===== config.mk =====
export PLATFORM = ihp-sg13g2
export DESIGN_NAME = matrix_result_streamer
export DESIGN_NICKNAME = d
export VERILOG_FILES = /design/src/rtl/matrix_result_streamer.sv
export SDC_FILE = /design/constraint.sdc
export NUM_CORES = 1
export LEC_CHECK = 0
export ABC_AREA = 1
export BUFFER_PORTS_ARGS = -buffer_cell sg13g2_buf_4
export CORE_MARGIN = 20
export CORE_UTILIZATION = 50
export CTS_BUF_LIST = sg13g2_buf_16
export DETAILED_ROUTE_END_ITERATION = 8
export PLACE_DENSITY = 0.75
export SKIP_LAST_GASP = 1
export SYNTH_ARGS = -nofsm -noshare
export SYNTH_HDL_FRONTEND = slang
export SYNTH_SLANG_ARGS = --single-unit

===== constraint.sdc =====
create_clock -name clk -period 1.8 [get_ports clk]
set_clock_uncertainty 0.05 [all_clocks]
set_input_delay 0.36 -clock clk [delete_from_list [all_inputs] [get_ports clk]]
set_output_delay 0.36 -clock clk [all_outputs]
set_load 0.03 [all_outputs]

===== src/rtl/matrix_result_streamer.sv =====
// matrix_result_streamer
//   Captures one packed signed matrix (2x2 .. 5x5, 8-bit elements) on a start
//   pulse and streams its active elements row-major over a valid/ready
//   handshake, tagging each element with its flat index, row and column.
//
// Ports
//   clk          rising-edge clock
//   rst_n        asynchronous active-low reset
//   start        single-cycle capture request (honoured only when idle)
//   matrix_size  dimension code, n = matrix_size + 2
//   matrix_in    packed matrix, element k at bits [k*8+7 : k*8]
//   out_ready    downstream accepts the current element
//   out_valid    current element and tags are valid
//   out_data     current signed element
//   out_index    flat index k of the current element
//   out_row      row of the current element
//   out_col      column of the current element
//   out_last     current element is the final active element
//   busy         a captured matrix is being streamed
//   done         one-cycle pulse after the final transfer
module matrix_result_streamer (
  input  logic         clk,
  input  logic         rst_n,
  input  logic         start,
  input  logic [1:0]   matrix_size,
  input  logic [199:0] matrix_in,
  input  logic         out_ready,
  output logic         out_valid,
  output logic [7:0]   out_data,
  output logic [4:0]   out_index,
  output logic [2:0]   out_row,
  output logic [2:0]   out_col,
  output logic         out_last,
  output logic         busy,
  output logic         done
);

  localparam int DATA_W = 8;

  localparam logic [1:0] IDLE = 2'd0;
  localparam logic [1:0] SEND = 2'd1;
  localparam logic [1:0] DONE = 2'd2;

  logic [1:0]               state_p0;
  logic [199:0]             mat_p0;
  logic [1:0]               size_p0;
  logic [4:0]               k_p0;
  logic [2:0]               row_p0;
  logic [2:0]               col_p0;

  logic                     vld_p0;
  logic                     xfer;
  logic                     at_last;
  logic [2:0]               dim_m1;
  logic [4:0]               last_k;
  logic signed [DATA_W-1:0] cur_elem;

  // Dimension-derived limits come from the captured size, so a change on
  // matrix_size during streaming has no effect.
  always_comb begin
    dim_m1 = 3'd1 + {1'b0, size_p0};
    case (size_p0)
      2'b00:   last_k = 5'd3;
      2'b01:   last_k = 5'd8;
      2'b10:   last_k = 5'd15;
      default: last_k = 5'd24;
    endcase
  end

  assign vld_p0   = (state_p0 == SEND);
  assign xfer     = vld_p0 && out_ready;
  assign at_last  = (k_p0 == last_k);
  assign cur_elem = mat_p0[{k_p0, 3'b000} +: DATA_W];

  // Stage p0: capture register plus stream position. Row/column are tracked
  // incrementally alongside k so no divider is needed.
  always_ff @(posedge clk or negedge rst_n) begin
    if (!rst_n) begin
      state_p0 <= IDLE;
      mat_p0   <= '0;
      size_p0  <= '0;
      k_p0     <= '0;
      row_p0   <= '0;
      col_p0   <= '0;
    end else begin
      case (state_p0)
        IDLE: begin
          if (start) begin
            mat_p0   <= matrix_in;
            size_p0  <= matrix_size;
            k_p0     <= '0;
            row_p0   <= '0;
            col_p0   <= '0;
            state_p0 <= SEND;
          end
        end
        SEND: begin
          if (xfer) begin
            if (at_last) begin
              state_p0 <= DONE;
            end else begin
              k_p0 <= k_p0 + 5'd1;
              if (col_p0 == dim_m1) begin
                col_p0 <= '0;
                row_p0 <= row_p0 + 3'd1;
              end else begin
                col_p0 <= col_p0 + 3'd1;
              end
            end
          end
        end
        DONE:    state_p0 <= IDLE;
        default: state_p0 <= IDLE;
      endcase
    end
  end

  // Outputs are decoded from state so they are zero outside SEND and drop
  // immediately when reset is asserted.
  assign out_valid = vld_p0;
  assign out_data  = vld_p0 ? cur_elem : '0;
  assign out_index = vld_p0 ? k_p0 : '0;
  assign out_row   = vld_p0 ? row_p0 : '0;
  assign out_col   = vld_p0 ? col_p0 : '0;
  assign out_last  = vld_p0 && at_last;
  assign busy      = vld_p0;
  assign done      = (state_p0 == DONE);

endmodule

==> reports/results.tsv <==
metric	value	unit
slew_headroom	0.896	
syn_nets	1169	
crit_fanout	7	
syn_inst	963	
pin_count	229	
synth_warnings	1	
drive_gt1_frac	0.315	
tap_cells	0	
avgSynthCellArea	19.7	sq um
viasPerCell	6.10	
cts_tree	done	
critical_path_class	flip-flop to primary output	
drv_fanout	0	
drc_errors	0	
violations	setup timing	
clk_pin_slew_worst_paths	30	ps
grt_pass1_vias	8695	
power	21.5	mW
synth_top_area_frac	0.557	
crit_family	simple AND/OR/NAND/NOR gates	
post-route-period-util	1.05	
worst_path_largest_cell_delay	230	ps
cts_buffers	32	
first_iter_violations	413	
timing.rr.end	k_p0[0]	
area_growth	33.5	%
wl	44.0	mm
cp.required	1390	ps
port_buffers	228	
yosysMostFrequentCell	dfrbpq_1	
fmaxAchievable	0.530	GHz
syn-cell-area	18900	sq um
initial_core_util	0.516	
synth_area_leader_cell	dfrbpq_1	
synth_common_cells	dfrbpq_1, nand2_1, mux2_1	
synth_ff_type	dfrbpq_1	
hold_viol	0	
ys_ff_latch	215	
yosysSeqAreaShare	0.557	
grt_overflow	0	
synthDistinctLibCells	28	
detailed_place_hpwl	35.1	mm
grt_start_max_net_pins	9	
crit_arrival	1480	ps
vias	8131	
dr.pass1.iters	4	
slowest_stage	dfrbpq_2	
rsz0062_at_grt	yes	
core	36700	sq um
setup-violations-final	8	
hp-class	input port to flip-flop	
crit_path_end_kind	primary output	
cp_num_cells	12	
wl_metal2	22.7	mm
rows	50	
max-vdd-ir-drop	11900	uV
gp_congestion	0.578	
cap_violations	0	
power_density	851	nW/um^2
reg2reg_depth	12	
crit_end	out_data[5]	
antenna_found_initial	0	
postLayoutCoreUtil	0.689	
root_buffer	buf_16	
htreeDepth	2	
grt_first_pass_wirelength	64.0	mm
startpoint_type	flip-flop	
crit_chain	nor2_2, buf_8, buf_16, buf_16, nand2_2, nor2b_2, nand2_2, nand3_1, nand2_2, nand2_2, nor2_2, buf_8	
fin_nets	1538	
critPathBufInv	4	
ys_top_cells_by_area	dfrbpq_1, mux2_1, nand2_1	
clock-sinks	215	
track_usage	0.103	
slew_violations	0	
metal4_wirelength	1.36	mm
die_w	235	um
ant_nets	0	
route.metal3.wl	20.0	mm
r2r-start	k_p0[0]	
num_antenna_cells	0	
p_leak	960	nW
r2r_slack	160	ps
crit_top_cell	nand2_2	
startpoint	k_p0[0]	
status	finished with violations	
highest_layer	Metal4	
clk_path_buf_depth	3	
min_period	1890	ps
setup_slack	-87.3	ps
wl_per_cell	33.0	um
worstMarginPinSlew	262	ps
die-height	235	um
insertion_delay	250	ps
fp.dieArea	55000	sq um
## placed cells by master, fill, tap and decap left out, types with 10 or more instances in the layout
master / n
inv_1: 18
buf_8: 33
nor2_1: 59
nand4_1: 10
buf_1: 106
nor2_2: 28
nor2b_1: 27
a22oi_1: 29
buf_16: 42
buf_4: 226
nand3_1: 26
mux2_1: 189
buf_2: 20
a21oi_1: 46
o21ai_1: 23
nand2_2: 44
dfrbpq_1: 211
nand2_1: 157
## sequential cells by signal, indices dropped and copies added, names as in the netlist
signal and cells:
col_p0 3, k_p0 5, mat_p0 200, row_p0 3
size_p0 2, state_p0 2
## repair_timing
item | CTS | global route
gates cloned | 0 | 0
setup buffers | 21 | 7
gates resized for setup | 53 | 78
hold buffers | 0 | 0
setup endpoints to repair | 9 | 10
pin swaps | 21 | 32
## metal layers
layer,vias to the layer above,track usage
Metal1,4185,-
Metal2,3732,0.246
Metal5,-,0
Metal4,0,0.00311
Metal3,214,0.169
## worst register-to-register path: cells and delay by family, from the launching register on
family	cells	stage delay [ps]
AND/OR/NAND/NOR	7	610
AO/OA/AOI/OAI	1	50
flip-flops	1	240
buffers and inverters	4	550
## metrics by stage
stage / TNS [ps] / area (sq um) / hold slack, ps / cells / worst slack [ps]
6_report: -525 / 25300 / 242 / 1332 / -87.3
4_1_cts: -533 / 24700 / 217 / 1326 / -91.6
3_5_place_dp: 0 / 22700 / 241 / 1272 / 2.67
3_3_place_gp: 0 / 22700 / 237 / 1271 / 22.3
2_1_floorplan: 0 / 18900 / 221 / 963 / 319
5_1_grt: -1360 / 25300 / 212 / 1332 / -218
## cells by family after synthesis
| family | Yosys count | synth area share |
|---|---|---|
| compound gates | 102 | 0.0519 |
| xor+xnor | 4 | 0.00307 |
| buf+inv | 88 | 0.0546 |
| flops | 215 | 0.557 |
| mux | 189 | 0.181 |
| simple gates | 365 | 0.153 |
## worst min path at each step
stage / cells after the start / end / slack (ps) / from
after floorplan: 2 / mat_p0[120] / 220 / mat_p0[120]
after global placement: 2 / mat_p0[62] / 240 / mat_p0[62]
after detailed placement: 2 / mat_p0[125] / 240 / mat_p0[125]
after CTS: 3 / mat_p0[127] / 220 / matrix_in[127]
after global routing: 3 / mat_p0[179] / 210 / matrix_in[179]
final: 3 / mat_p0[127] / 240 / matrix_in[127]
## where the power goes
group | switching [mW] | internal (mW)
clock network | 1.35 | 2.67
logic | 3.00 | 3.81
registers | 1.02 | 9.66
## layout make-up
| class | count | area [sq um] |
|---|---|---|
| Clock buffer | 33 | 1500 |
| Clock inverter | 1 | 5.44 |
| Fill cell | 1608 | 11400 |
| Inverter | 29 | 220 |
| Multi-Input combinational cell | 660 | 7590 |
| Sequential cell | 215 | 10500 |
| Timing Repair Buffer | 394 | 5420 |
No activity file was read; power rests on OpenSTA's default activity.
